--- src/rtl/btle_rx_phase_ctrl_pkg.sv ---
// Shared constants for the BTLE receive phase controller: FSM encoding,
// access-address length and the advertising-channel default access address.
package btle_rx_phase_ctrl_pkg;

  localparam int unsigned AA_LEN = 32;
  localparam logic [AA_LEN-1:0] DEFAULT_AA = 32'h8E89_BED6;

  // FSM encoding kept as plain constants so older tools can consume it
  localparam logic [1:0] ST_IDLE   = 2'd0;
  localparam logic [1:0] ST_SEARCH = 2'd1;
  localparam logic [1:0] ST_LOCKED = 2'd2;
  localparam logic [1:0] ST_DONE   = 2'd3;

  // Next sampling phase with wrap at the last phase of a symbol
  function automatic logic [15:0] next_phase(input logic [15:0] cur, input logic [15:0] last);
    logic [15:0] nxt;
    if (cur == last) begin
      nxt = 16'd0;
    end else begin
      nxt = cur + 16'd1;
    end
    return nxt;
  endfunction

endpackage

--- src/rtl/btle_rx_phase_ctrl_aa_correlator.sv ---
// One access-address correlator: a 32-bit LSB-first shift register plus a
// look-ahead comparator that reports whether the bit being shifted in now
// completes the target access address.
module btle_aa_correlator
  import btle_rx_phase_ctrl_pkg::*;
(
  input  logic              clk,
  input  logic              rst,
  input  logic              i_clr,
  input  logic              i_shift,
  input  logic              i_bit,
  input  logic [AA_LEN-1:0] i_aa,
  output logic              o_match
);

  logic [AA_LEN-1:0] r_sr;
  logic [AA_LEN-1:0] w_sr_nxt;

  // New bits enter at the MSB so that after 32 shifts bit 0 holds the first bit on air
  assign w_sr_nxt = {i_bit, r_sr[AA_LEN-1:1]};

  // Match is evaluated on the post-shift value so the controller can react in the same cycle
  assign o_match = i_shift & (w_sr_nxt == i_aa);

  // Shift register with synchronous clear; clear wins over shift
  always_ff @(posedge clk) begin
    if (rst) begin
      r_sr <= {AA_LEN{1'b0}};
    end else if (i_clr) begin
      r_sr <= {AA_LEN{1'b0}};
    end else if (i_shift) begin
      r_sr <= w_sr_nxt;
    end else begin
      r_sr <= r_sr;
    end
  end

endmodule

--- src/rtl/btle_rx_phase_ctrl.sv ---
// BTLE receive phase controller: one access-address correlator per sampling
// phase, locks to the first phase that matches, then decimates to one bit per
// symbol for the programmed payload length and signals packet end.
module btle_rx_phase_ctrl
  import btle_rx_phase_ctrl_pkg::*;
#(
  parameter int SAMPLE_PER_SYMBOL = 8,
  parameter int PHASE_WIDTH       = 3,
  parameter int LEN_BIT_WIDTH     = 12
) (
  input  logic                     clk,
  input  logic                     rst,
  input  logic                     en,
  input  logic [AA_LEN-1:0]        access_address,
  input  logic [LEN_BIT_WIDTH-1:0] payload_bit_len,
  input  logic                     phy_bit,
  input  logic                     bit_valid,
  output logic                     hit,
  output logic [PHASE_WIDTH-1:0]   locked_phase,
  output logic                     bit_out,
  output logic                     bit_out_valid,
  output logic                     pkt_done,
  output logic                     busy
);

  // Sample counter only needs to reach the point where every phase has seen a full AA window
  localparam int unsigned SAMPLE_THRESH = AA_LEN * SAMPLE_PER_SYMBOL - 1;
  localparam int          SCNT_W        = $clog2(AA_LEN * SAMPLE_PER_SYMBOL);
  localparam logic [SCNT_W-1:0]      SCNT_MAX   = SCNT_W'(SAMPLE_THRESH);
  localparam logic [PHASE_WIDTH-1:0] PHASE_LAST = PHASE_WIDTH'(SAMPLE_PER_SYMBOL - 1);

  logic [1:0]               r_state;
  logic [PHASE_WIDTH-1:0]   r_phase_cnt;
  logic [SCNT_W-1:0]        r_sample_cnt;
  logic [LEN_BIT_WIDTH-1:0] r_bit_cnt;
  logic [LEN_BIT_WIDTH-1:0] r_len_q;
  logic [PHASE_WIDTH-1:0]   r_locked_phase;
  logic                     r_hit;
  logic                     r_bit_out;
  logic                     r_bit_out_valid;
  logic                     r_pkt_done;
  logic                     r_busy;

  logic [1:0]               w_state_nxt;
  logic [PHASE_WIDTH-1:0]   w_phase_nxt;
  logic [PHASE_WIDTH-1:0]   w_phase_adv;
  logic [SCNT_W-1:0]        w_scnt_nxt;
  logic [LEN_BIT_WIDTH-1:0] w_bit_cnt_nxt;
  logic [LEN_BIT_WIDTH-1:0] w_len_nxt;
  logic [PHASE_WIDTH-1:0]   w_lp_nxt;
  logic                     w_hit_nxt;
  logic                     w_bout_nxt;
  logic                     w_bov_nxt;
  logic                     w_pkt_nxt;

  logic [SAMPLE_PER_SYMBOL-1:0] w_shift;
  logic [SAMPLE_PER_SYMBOL-1:0] w_match;
  logic                         w_match_sel;
  logic                         w_clr;

  // Correlators are wiped whenever the controller is between search attempts
  assign w_clr = (r_state == ST_IDLE) | (r_state == ST_DONE);

  assign w_phase_adv = PHASE_WIDTH'(next_phase(16'(r_phase_cnt), 16'(PHASE_LAST)));

  genvar g;
  generate
    for (g = 0; g < SAMPLE_PER_SYMBOL; g++) begin : g_corr
      // Only the correlator owning the current phase shifts on a valid sample
      assign w_shift[g] = (r_state == ST_SEARCH) & en & bit_valid & (r_phase_cnt == PHASE_WIDTH'(g));

      btle_aa_correlator u_corr (
        .clk     (clk),
        .rst     (rst),
        .i_clr   (w_clr),
        .i_shift (w_shift[g]),
        .i_bit   (phy_bit),
        .i_aa    (access_address),
        .o_match (w_match[g])
      );
    end
  endgenerate

  // Select the match flag of the phase being sampled this cycle
  always_comb begin
    w_match_sel = 1'b0;
    for (int i = 0; i < SAMPLE_PER_SYMBOL; i++) begin
      w_match_sel = w_match_sel | ((r_phase_cnt == PHASE_WIDTH'(i)) & w_match[i]);
    end
  end

  // Next-state and next-output logic for the search/lock/decimate sequence
  always_comb begin
    w_state_nxt   = r_state;
    w_phase_nxt   = r_phase_cnt;
    w_scnt_nxt    = r_sample_cnt;
    w_bit_cnt_nxt = r_bit_cnt;
    w_len_nxt     = r_len_q;
    w_lp_nxt      = r_locked_phase;
    w_hit_nxt     = 1'b0;
    w_bout_nxt    = r_bit_out;
    w_bov_nxt     = 1'b0;
    w_pkt_nxt     = 1'b0;
    if (!en) begin
      // Silent abort: no pulses, locked_phase kept for diagnostics
      w_state_nxt   = ST_IDLE;
      w_phase_nxt   = {PHASE_WIDTH{1'b0}};
      w_scnt_nxt    = {SCNT_W{1'b0}};
      w_bit_cnt_nxt = {LEN_BIT_WIDTH{1'b0}};
    end else begin
      case (r_state)
        ST_IDLE: begin
          w_phase_nxt   = {PHASE_WIDTH{1'b0}};
          w_scnt_nxt    = {SCNT_W{1'b0}};
          w_bit_cnt_nxt = {LEN_BIT_WIDTH{1'b0}};
          w_state_nxt   = ST_SEARCH;
        end
        ST_SEARCH: begin
          if (bit_valid) begin
            w_phase_nxt = w_phase_adv;
            if (r_sample_cnt < SCNT_MAX) begin
              w_scnt_nxt = r_sample_cnt + SCNT_W'(1);
            end else begin
              w_scnt_nxt = r_sample_cnt;
            end
            // Guard: a match only counts once every register holds real samples
            if (w_match_sel && (r_sample_cnt >= SCNT_MAX)) begin
              w_hit_nxt     = 1'b1;
              w_lp_nxt      = r_phase_cnt;
              w_len_nxt     = payload_bit_len;
              w_bit_cnt_nxt = {LEN_BIT_WIDTH{1'b0}};
              w_state_nxt   = ST_LOCKED;
            end else begin
              w_state_nxt = ST_SEARCH;
            end
          end else begin
            w_state_nxt = ST_SEARCH;
          end
        end
        ST_LOCKED: begin
          if (bit_valid) begin
            w_phase_nxt = w_phase_adv;
          end else begin
            w_phase_nxt = r_phase_cnt;
          end
          if (r_bit_cnt == r_len_q) begin
            // Length reached (or zero): finish without consuming a sample
            w_state_nxt = ST_DONE;
            w_pkt_nxt   = 1'b1;
          end else if (bit_valid && (r_phase_cnt == r_locked_phase)) begin
            w_bout_nxt    = phy_bit;
            w_bov_nxt     = 1'b1;
            w_bit_cnt_nxt = r_bit_cnt + LEN_BIT_WIDTH'(1);
          end else begin
            w_state_nxt = ST_LOCKED;
          end
        end
        ST_DONE: begin
          w_phase_nxt   = {PHASE_WIDTH{1'b0}};
          w_scnt_nxt    = {SCNT_W{1'b0}};
          w_bit_cnt_nxt = {LEN_BIT_WIDTH{1'b0}};
          w_state_nxt   = ST_SEARCH;
        end
        default: begin
          w_state_nxt = ST_IDLE;
        end
      endcase
    end
  end

  // State, counters and registered outputs with synchronous reset
  always_ff @(posedge clk) begin
    if (rst) begin
      r_state         <= ST_IDLE;
      r_phase_cnt     <= {PHASE_WIDTH{1'b0}};
      r_sample_cnt    <= {SCNT_W{1'b0}};
      r_bit_cnt       <= {LEN_BIT_WIDTH{1'b0}};
      r_len_q         <= {LEN_BIT_WIDTH{1'b0}};
      r_locked_phase  <= {PHASE_WIDTH{1'b0}};
      r_hit           <= 1'b0;
      r_bit_out       <= 1'b0;
      r_bit_out_valid <= 1'b0;
      r_pkt_done      <= 1'b0;
      r_busy          <= 1'b0;
    end else begin
      r_state         <= w_state_nxt;
      r_phase_cnt     <= w_phase_nxt;
      r_sample_cnt    <= w_scnt_nxt;
      r_bit_cnt       <= w_bit_cnt_nxt;
      r_len_q         <= w_len_nxt;
      r_locked_phase  <= w_lp_nxt;
      r_hit           <= w_hit_nxt;
      r_bit_out       <= w_bout_nxt;
      r_bit_out_valid <= w_bov_nxt;
      r_pkt_done      <= w_pkt_nxt;
      r_busy          <= (w_state_nxt == ST_LOCKED);
    end
  end

  assign hit           = r_hit;
  assign locked_phase  = r_locked_phase;
  assign bit_out       = r_bit_out;
  assign bit_out_valid = r_bit_out_valid;
  assign pkt_done      = r_pkt_done;
  assign busy          = r_busy;

endmodule

--- config.mk ---
export PLATFORM = ihp-sg13g2
export DESIGN_NAME = btle_rx_phase_ctrl
export DESIGN_NICKNAME = d
export VERILOG_FILES = /design/src/rtl/btle_rx_phase_ctrl_pkg.sv /design/src/rtl/btle_rx_phase_ctrl_aa_correlator.sv /design/src/rtl/btle_rx_phase_ctrl.sv
export SDC_FILE = /design/constraint.sdc
export NUM_CORES = 1
export LEC_CHECK = 0
export BUFFER_PORTS_ARGS = -buffer_cell sg13g2_buf_2
export CAP_MARGIN = 5
export CORE_ASPECT_RATIO = 0.5
export CORE_MARGIN = 20
export CORE_UTILIZATION = 45
export CTS_BUF_LIST = sg13g2_buf_16
export DETAILED_ROUTE_END_ITERATION = 7
export HOLD_SLACK_MARGIN = 0.12
export PLACE_DENSITY = 0.75
export REMOVE_ABC_BUFFERS = 1
export SYNTH_ARGS = -nofsm -noshare
export SYNTH_HDL_FRONTEND = slang
export SYNTH_SLANG_ARGS = --single-unit
--- constraint.sdc ---
create_clock -name clk -period 1.8 [get_ports clk]
set_input_delay 0.27 -clock clk [delete_from_list [all_inputs] [get_ports clk]]
set_output_delay 0.27 -clock clk [all_outputs]
set_load 0.05 [all_outputs]
==> out/metrics.csv, run 1 <==
metric;value;unit
wl on Metal2;30.2;mm
WL/cell;27.4;um
Cell Area, Synth;28000;um^2
Core Area;59900;um^2
Hold WS;191;ps
Critical Path Sink Type;register;
Area growth syn-to-layout;22.2;%
crit-path max FO;8;
switching power;0.00239;W
total wire length;60.7;mm
slowest cell on the critical path;nor4_1;
Final Hold Viols;0;
IO buf count;56;
Setup Viol. Count Final;0;
Fin Setup TNS;0;ps
HP Class;input port to register;
unrepaired setup endpoints after global routing;yes;
starting density of the core;46.8;%
CTS Buffer Depth;3;
Metal3 wire len;27.7;mm
Site Rows;45;
grt ovf;0;
Netlist cell types;33;
Multi-input gate area;12600;um^2
Synth Register Bits;293;
# Taps;0;
flop2flop setup slack;90;ps
Detail Route Metal4 WL;2.77;mm
Post-layout nets;2264;
register area;14400;um^2
post-synthesis cell count;1721;
Post-Place Cells;2165;
DRC;0;
Worst Path Class, Setup;input port to register;
H-tree lvl count;3;
Skew-Pair Late Insertion Delay;270;ps
Top FF cell, synth;dfrbpq_1;
sequential share of power;57.3;%
CTS tree;built;
pins over their fanout limit;0;
Cell Int Power;0.0130;W
share of layout cells above drive strength 1;8.43;%
n_diodes;0;
vias per inst;5.75;
TritonCTS Buffers;46;
slowest stage delay, CP;210;ps
number of fillers in the final layout;3132;
Max-slew headroom;84.6;%
Sink Count;293;
Tot Pwr;0.0154;W
worst-path cell chain;buf_2 -> xnor2_1 -> nand4_1 -> nor4_1 -> nand3_1 -> nand4_1 -> o21ai_1 -> buf_8 -> buf_4 -> mux2_1 -> nor2b_1;
max-cap violations;0;
min cycle time layout;1740;ps
final cell count without fillers;2217;
Max IR drop VDD;10400;uV
I/O pin total;57;
first-pass GRT wire length;91.4;mm
global-route usage over all layers;9.16;%
synthesized area per cell;16.3;um^2
Reg clk slew, reported paths;20;ps
Sw Share;15.5;%
Power Dens Cells;450;nW/um^2
CP required;1940;ps
Detailed Routing Iterations Pass 1;5;
chip height;216;um
Final HPWL DP;46.4;mm
Max Slew Vio Count;0;
YS warnings;1;
Routed Antenna Nets;0;
CP bufs+invs;3;
full die area;85100;um^2
status;finished, final reports clean;
crit start category;input port;
Top delay family on crit path;simple AND/OR/NAND/NOR gates;
Util after Layout;57.2;%
Slew @ Worst Pin;386;ps
CTS root buffer;buf_16;
Iteration-0 DRC Markers;732;
data arrival time of the critical path;1880;ps
routed vias;12700;
Final Cycle Share;96.4;%
leakage;1790;nW
die width;393;um
clk_skew;6.00;ps
FMAX;0.576;GHz
combinational power share;3.9;%
GP Congestion;0.501;
most frequent CP cell;nand4_1;
sequential area share after synthesis;51.2;%
clock power share;38.9;%
initial antenna violation count;0;
vias in the first global route;12700;
largest net degree at the start of global routing;9;
[layout by cell type (no fill, tap or decap), types with 5 or more instances in the layout]
cell,count
inv_1,9
nor4_2,5
nand4_1,78
nor2_1,22
nand2b_1,6
dfrbpq_1,291
buf_4,5
nand3_1,17
mux2_1,14
a21oi_1,263
buf_2,89
o21ai_1,10
xor2_1,18
buf_1,172
buf_8,22
nor4_1,15
nand2_1,514
buf_16,54
a21o_1,5
tiehi,293
or2_1,8
nor2b_1,14
xnor2_1,260
nor3_1,5
[logic make-up (layout without fill, tap and decap cells)]
kind of cell | Yosys count | count (layout) | share of synthesized area (%)
AND/OR/NAND/NOR | 706 | 706 | 20.3
flip-flops | 293 | 293 | 51.2
AO/OA/AOI/OAI | 281 | 281 | 9.19
XOR/XNOR | 278 | 278 | 14.4
buffers and inverters | 148 | 352 | 3.97
multiplexers | 14 | 14 | 0.906
other | 1 | 293 | 0.0259
[state kept, by name, summed over array words and instances, names as in the netlist]
signal and count:
g_corr.u_corr.r_sr 248, r_bit_cnt 12, r_len_q 12, r_sample_cnt 8
locked_phase 3, r_phase_cnt 3, r_state 2, bit_out 1
bit_out_valid 1, busy 1, hit 1, pkt_done 1
[final timing paths]
check                                         start                      endpoint  cells after the start
min                                             rst  locked_phase[2]$_SDFFE_PP0P_                      2
min reg2reg            r_sample_cnt[7]$_SDFFE_PP0P_  r_sample_cnt[7]$_SDFFE_PP0P_                      2
max reg2reg  g_corr[2].u_corr.r_sr[15]$_SDFFE_PP0P_       r_len_q[6]$_SDFFE_PP0P_                     10
max                              access_address[14]       r_len_q[6]$_SDFFE_PP0P_                     11
[cell type report]
cell class	instances	share of cell area (%)
Clock buffer	49	6.49
Clock inverter	1	0.0318
Inverter	9	0.143
Multi-Input combinational cell	1279	36.8
Sequential cell	293	41.9
Tie cell	293	6.21
Timing Repair Buffer	293	8.39
[power groups by stage]
| stage | clock network [W] | registers, W | logic [W] |
|---|---|---|---|
| CTS | 0.00601 | 0.00882 | 0.000574 |
| global placement | 0 | 0.00890 | 0.000564 |
| global route | 0.00626 | 0.00882 | 0.000641 |
| finish | 0.00599 | 0.00883 | 0.000594 |
| detailed placement | 0 | 0.00890 | 0.000569 |
| floorplan | 0 | 0.00890 | 0.000234 |
[worst reg2reg max path, stage delays in order, from the launching register on]
cell and delay [ps]:
dfrbpq_1 200, xnor2_1 110, nand4_1 200, nor4_1 210, nand3_1 210, nand4_1 130
o21ai_1 110, buf_8 110, buf_4 90, mux2_1 130, nor2b_1 90
[through the flow]
step / setup slack (ps) / area [um^2]
floorplan: -1090 / 29100
global placement: -151 / 31900
detailed placement: -204 / 31900
CTS: 21.4 / 34200
global route: -17.7 / 34300
finish: 64.1 / 34300
[Yosys cell counts (all sizes together) (2+ instances only)]
cell type  instances  share of area [%]
nand2            515                 13
dfrbpq           293                 51
a21oi            263                8.5
xnor2            260                 13
buf              139                3.8
nand4             78                3.0
nor2              24               0.63
nor4              20               0.82
xor2              18               0.93
nand3             17               0.55
nor2b             16               0.52
mux2              14               0.91
o21ai             10               0.32
inv                9               0.17
nor3               9               0.39
or2                8               0.26
nand2b             6               0.19
a21o               5               0.23
and2               4               0.13
and3               4               0.18
a22oi              2              0.077
and4               2               0.10
[routing by layer]
layer / global-route usage [%] / part of all wire [%] / up-vias
Metal3: 15.1 / 46 / 333
Metal4: 0.418 / 4.6 / 4
Metal2: 21.7 / 50 / 5800
Metal1: - / - / 6601
Metal5: 0 / 0.059 / -
[timing repair]
action,4_1_cts,5_1_grt
setup buffers,0,3
resized for setup,1,13
endpoints found under the setup margin,3,56
hold buffers,0,0
pin swaps,1,14
Power figures use the tool's default switching activity.
==> inputs of run 2 (changes only) <==
ABC_AREA = 1   (was default)
SETUP_SLACK_MARGIN = 0.1   (was default)
==> run 2 against run 1 <==
  * Clock-buffer cell count is the same
  * Sequential share of layout area shrank 2.5 points
  * The flow now finishes with violations (setup timing)
  * Final area up 6.4%
  * Largest cell class unchanged
  * Area after synthesis up 7.4%
  * Largest power group unchanged
  * Core utilization down 1.0 points
  * Sequential power about the same
  * Final cell count is 18% higher
  * Maximum frequency is 3.7% lower
  * Worst hold slack worse by 4.3 ps
  * Wire length grew 12%
==> out/metrics.csv, run 2 <==
metric;value;unit
H-tree lvl count;3;
TritonCTS Buffers;46;
HP Class;input port to register;
top cells by area, synth;dfrbpq_1 (48%), a21oi_1 (9.1%), o21ai_1 (8.2%), nor2_1 (7.1%), xnor2_1 (6.3%);
Power Dens Cells;430;nW/um^2
# Taps;0;
Util after Layout;56.1;%
unrepaired setup endpoints after global routing;yes;
WL/cell;26.1;um
Final Hold Viols;0;
setup ws final;-2.46;ps
Max-slew headroom;87.4;%
Largest Register;g_corr.u_corr.r_sr;
wl on Metal2;33.3;mm
GP Congestion;0.512;
crit start category;register;
Netlist cell types;35;
Site Rows;47;
Reg clk slew, reported paths;20;ps
Top Registers;g_corr.u_corr.r_sr x248, r_bit_cnt x12, r_len_q x12;
starting density of the core;46.4;%
Area growth syn-to-layout;21.0;%
vias per inst;5.64;
dpl ws;-355;ps
full die area;90500;um^2
Routed Antenna Nets;0;
Skew-Pair Late Insertion Delay;270;ps
first-pass GRT wire length;103;mm
CTS root buffer;buf_16;
DRC;0;
n_diodes;0;
clk_skew;6.07;ps
Setup Viol. Count Final;2;
post-synthesis cell count;2075;
grt ovf;0;
status;finished with violations;
share of layout cells above drive strength 1;11.1;%
most frequent cell after synthesis;a21oi_1;
hold buffers post-CTS;0;
min cycle time layout;1800;ps
data arrival time of the critical path;1950;ps
Detailed Routing Iterations Pass 1;5;
Fin Setup TNS;-3.43;ps
Slew @ Worst Pin;316;ps
Synth top area share;47.7;%
CTS Buffer Depth;3;
Sink Count;293;
synthesized area per cell;14.5;um^2
routed vias;14700;
I/O pin total;57;
CTS tree;built;
total wire length;68.1;mm
Final Cycle Share;100;%
YS warnings;1;
FMAX;0.555;GHz
Cell Area, Synth;30100;um^2
failing checks;setup timing;
Detail Route Metal4 WL;3.51;mm
largest net degree at the start of global routing;9;
final cell count without fillers;2613;
max reg flops;248;
initial antenna violation count;0;
most common cell after layout, fill and taps aside;a21oi_1;
CP required;1950;ps
global-route usage over all layers;9.84;%
number of fillers in the final layout;3544;
die width;406;um
Post-layout nets;2660;
max-cap violations;0;
crit-path max FO;5;
Top FF cell, synth;dfrbpq_1;
list of most frequent post-synthesis cells;a21oi_1 (302), dfrbpq_1 (293), nor2_1 (293), o21ai_1 (272), inv_1 (264);
sequential area share after synthesis;47.7;%
Metal3 wire len;31.2;mm
Iteration-0 DRC Markers;893;
vias in the first global route;14700;
Post-Place Cells;2547;
Critical Path Sink Type;register;
Core Area;64900;um^2
Worst Path Class, Setup;register to register;
most frequent cells in the layout;a21oi_1 (301), tiehi (293), dfrbpq_1 (292);
IO buf count;56;
leakage;1980;nW
Synth area leader;dfrbpq_1;
Synth Register Bits;293;
Final HPWL DP;53.3;mm
chip height;223;um
pins over their fanout limit;0;
Max Slew Vio Count;0;
Max IR drop VDD;12000;uV
run 2: cell types whose count changed after synthesis, sizes merged, moves of 59 or more:
cell and delta:
nor2 +293, inv +276, nand4 -59, o21ai +262, xnor2 -129, nand2 -323
run 2: cell families (layout without fill, tap and decap cells):
family | Yosys count | after routing | share of synthesized area (%)
other cells | 1 | 293 | 0.0241
compound gates | 593 | 593 | 18.0
buf+inv | 428 | 674 | 11.2
xor+xnor | 150 | 150 | 7.23
flops | 293 | 293 | 47.7
simple gates | 610 | 610 | 15.9
run 2: power by group:
part	switching (W)	internal [W]	total, W
clock	0.00204	0.00396	0.00601
combinational	0.000502	0.000318	0.000820
sequential	0.00000813	0.00884	0.00884
run 2: area by class of cell:
cell class	instances	area, um^2	area share, %
clock buffer	49	2220	6.10
sequential	293	14400	39.4
timing repair buffer	339	3650	10.0
multi-input combinational	1353	12400	34.1
clock inverter	1	10.9	0.0299
tie	293	2130	5.84
inverter	285	1630	4.49
run 2: worst paths after layout:
path / start / to / slack (ps) / cells past startpoint
worst max-delay path: r_state[1]$_SDFF_PP0_ / r_bit_cnt[5]$_SDFFE_PP0P_ / -2 / 20
worst min-delay path: payload_bit_len[11] / r_len_q[11]$_SDFFE_PP0P_ / 190 / 3
worst max register to register: r_state[1]$_SDFF_PP0_ / r_bit_cnt[5]$_SDFFE_PP0P_ / -2 / 20
worst min register to register: r_sample_cnt[4]$_SDFFE_PP0P_ / r_sample_cnt[4]$_SDFFE_PP0P_ / 290 / 2
run 2: what timing repair did:
| action | in CTS | in global routing |
|---|---|---|
| setup buffers | 16 | 0 |
| pin swaps | 20 | 8 |
| resized for setup | 13 | 44 |
| endpoints found under the setup margin | 44 | 185 |
run 2: per-stage QoR:
stage | power, W | hold WS, ps | area (um^2)
after global routing | 0.0160 | 150 | 36400
after detailed placement | 0.00969 | 289 | 33900
after floorplan | 0.00940 | 265 | 30500
after global placement | 0.00968 | 282 | 33900
after CTS | 0.0157 | 145 | 36300
final | 0.0157 | 187 | 36400
run 2: critical path: stages (launching register included):
cell and delay (ps):
dfrbpq_1 170, inv_2 30, nand2_2 60, nor2_2 90, buf_8 100, buf_8 70
nand3_1 80, buf_4 120, nor2_2 90, nand3_1 120, nand2_2 60, nor2_2 70
nand2_2 70, nand2_2 70, nand2_2 50, nand3_1 130, buf_8 130, inv_16 30
buf_16 60, nor2_2 30, nor2_2 50
run 2: routing by layer:
metal	vias to the layer above	track usage (%)	share of wire, %
Metal5	-	0.0261	0.13
Metal4	14	0.502	5.2
Metal3	471	16.3	46
Metal2	6610	23.5	49
Metal1	7651	-	-
==> inputs of run 3 (changes only) <==
CORE_ASPECT_RATIO = 0.6   (was 0.5)
CORE_UTILIZATION = 31   (was 45)
PLACE_DENSITY = 0.58   (was 0.75)
==> run 3 against run 2 <==
  * The flow now finishes without violations
  * Critical path type is now input port to register
  * Critical endpoint is now r_bit_cnt[7]$_SDFFE_PP0P_
  * Sequential power hardly changed
  * Highest routed layer unchanged
  * Sequential share of layout area down 0.24 points
  * Global-route usage shrank 2.2 points
  * Combinational power is 4.4% higher
  * Core utilization is 18 points lower
  * Wire length increased by 9.1%
  * Final cell count up 1.3%
  * Clock power is 1% higher
==> out/metrics.csv, run 3 (synthesized netlist as in run 2, its figures left out) <==
metric;value;unit
first-pass GRT wire length;110;mm
largest net degree at the start of global routing;9;
CTS tree;built;
CTS Buffer Depth;3;
max-cap violations;0;
Area growth syn-to-layout;21.7;%
full die area;124000;um^2
initial antenna violation count;0;
share of layout cells above drive strength 1;11.6;%
grt ovf;0;
TritonCTS Buffers;46;
Skew-Pair Late Insertion Delay;270;ps
max reg flops;248;
Critical Path Sink Type;register;
data arrival time of the critical path;1930;ps
die width;442;um
Power Dens Cells;430;nW/um^2
WL/cell;28.1;um
Reg clk slew, reported paths;20;ps
unrepaired setup endpoints after global routing;yes;
status;finished, final reports clean;
Final Hold Viols;0;
Core Area;95700;um^2
Iteration-0 DRC Markers;744;
global-route usage over all layers;7.68;%
GP Congestion;0.501;
worst-path cell chain;buf_2 -> buf_2 -> nor2_1 -> nor2_1 -> nand2_1 -> nor2_1 -> nand2_1 -> nor2_1 -> nand3_1 -> nand2_2 -> nor2_2 -> nand2_2 -> nand2_2 -> nand2_2 -> nand3_1 -> buf_8 -> inv_16 -> buf_1 -> nor2_2 -> nor2_2;
Hold WS;185;ps
Top Registers;g_corr.u_corr.r_sr x248, r_bit_cnt x12, r_len_q x12;
DRC;0;
total wire length;74.3;mm
slowest stage delay, CP;190;ps
min cycle time layout;1770;ps
crit-path max FO;5;
Detailed Routing Iterations Pass 1;5;
Slew @ Worst Pin;359;ps
Final HPWL DP;59.6;mm
Sink Count;293;
leakage;3860;nW
clk_skew;6.18;ps
Setup Viol. Count Final;0;
most common cell after layout, fill and taps aside;a21oi_1;
Post-layout nets;2693;
Post-Place Cells;2577;
vias per inst;5.52;
H-tree lvl count;3;
vias in the first global route;15100;
FMAX;0.564;GHz
routed vias;14600;
starting density of the core;31.5;%
hold buffers post-CTS;0;
CP required;1950;ps
CTS root buffer;buf_16;
I/O pin total;57;
Worst Path Class, Setup;input port to register;
Max-slew headroom;85.7;%
Max IR drop VDD;10400;uV
final cell count without fillers;2646;
number of fillers in the final layout;6102;
Site Rows;63;
crit start category;input port;
Routed Antenna Nets;0;
cell area after layout;36700;um^2
most frequent cells in the layout;a21oi_1 (302), dfrbpq_1 (293), tiehi (293);
HP Class;input port to register;
# Taps;0;
IO buf count;56;
Largest Register;g_corr.u_corr.r_sr;
slowest cell on the critical path;buf_2;
dpl cell area;34100;um^2
n_diodes;0;
chip height;281;um
Max Slew Vio Count;0;
Final Cycle Share;98.5;%
pins over their fanout limit;0;
## run 3: path summary, 6_finish.rpt
path / startpoint / endpoint / slack, ps / depth (start not counted)
setup / recovery: access_address[16] / r_bit_cnt[7]$_SDFFE_PP0P_ / 30 / 20
hold / removal: rst / bit_out_valid$_SDFF_PP0_ / 190 / 2
setup reg to reg: r_state[1]$_SDFF_PP0_ / g_corr[0].u_corr.r_sr[15]$_SDFFE_PP0P_ / 50 / 17
hold reg to reg: r_sample_cnt[4]$_SDFFE_PP0P_ / r_sample_cnt[4]$_SDFFE_PP0P_ / 290 / 2
## run 3: critical path: cells and delay by family
kind                   cells  cell delay (ps)
AND/OR/NAND/NOR           15             1100
buffers and inverters      5              540
## run 3: per-layer routing
metal | vias to the layer above | global-route usage, % | wire, um
Metal2 | 6592 | 15.1 | 32100
Metal3 | 280 | 15.3 | 39800
Metal1 | 7715 | - | -
Metal5 | - | 0.149 | 480
Metal4 | 18 | 0.0167 | 1860
## run 3: where the power goes
group / switching, W / internal, W
Clock: 0.00210 / 0.00397
Combinational: 0.000531 / 0.000324
Sequential: 0.00000798 / 0.00883
Total: 0.00264 / 0.0131
## run 3: stage by stage
| step | power, W | util, % | setup TNS [ps] | setup WS [ps] |
|---|---|---|---|---|
| after CTS | 0.0158 | 38.1 | 0 | 44.7 |
| after global placement | 0.00973 | 35.6 | -7490 | -281 |
| final | 0.0158 | 38.3 | 0 | 27.1 |
| after global routing | 0.0162 | 38.3 | -11690 | -173 |
| after floorplan | 0.00940 | - | -1079680 | -4230 |
| after detailed placement | 0.00973 | 35.6 | -8240 | -315 |
## run 3: final cells by class
class                      count  area, um^2  share of cell area (%)
multi-input combinational   1353       12400                    33.9
sequential                   293       14400                    39.2
clock buffer                  49        2220                    6.06
timing repair buffer         372        3870                    10.6
tie                          293        2130                    5.80
inverter                     285        1640                    4.46
clock inverter                 1        10.9                  0.0297
## run 3: repair_timing
item | CTS | global route
setup buffers | 14 | 5
setup endpoints to repair | 34 | 285
pin swaps | 15 | 4
cloned | 0 | 0
gates resized for setup | 16 | 45
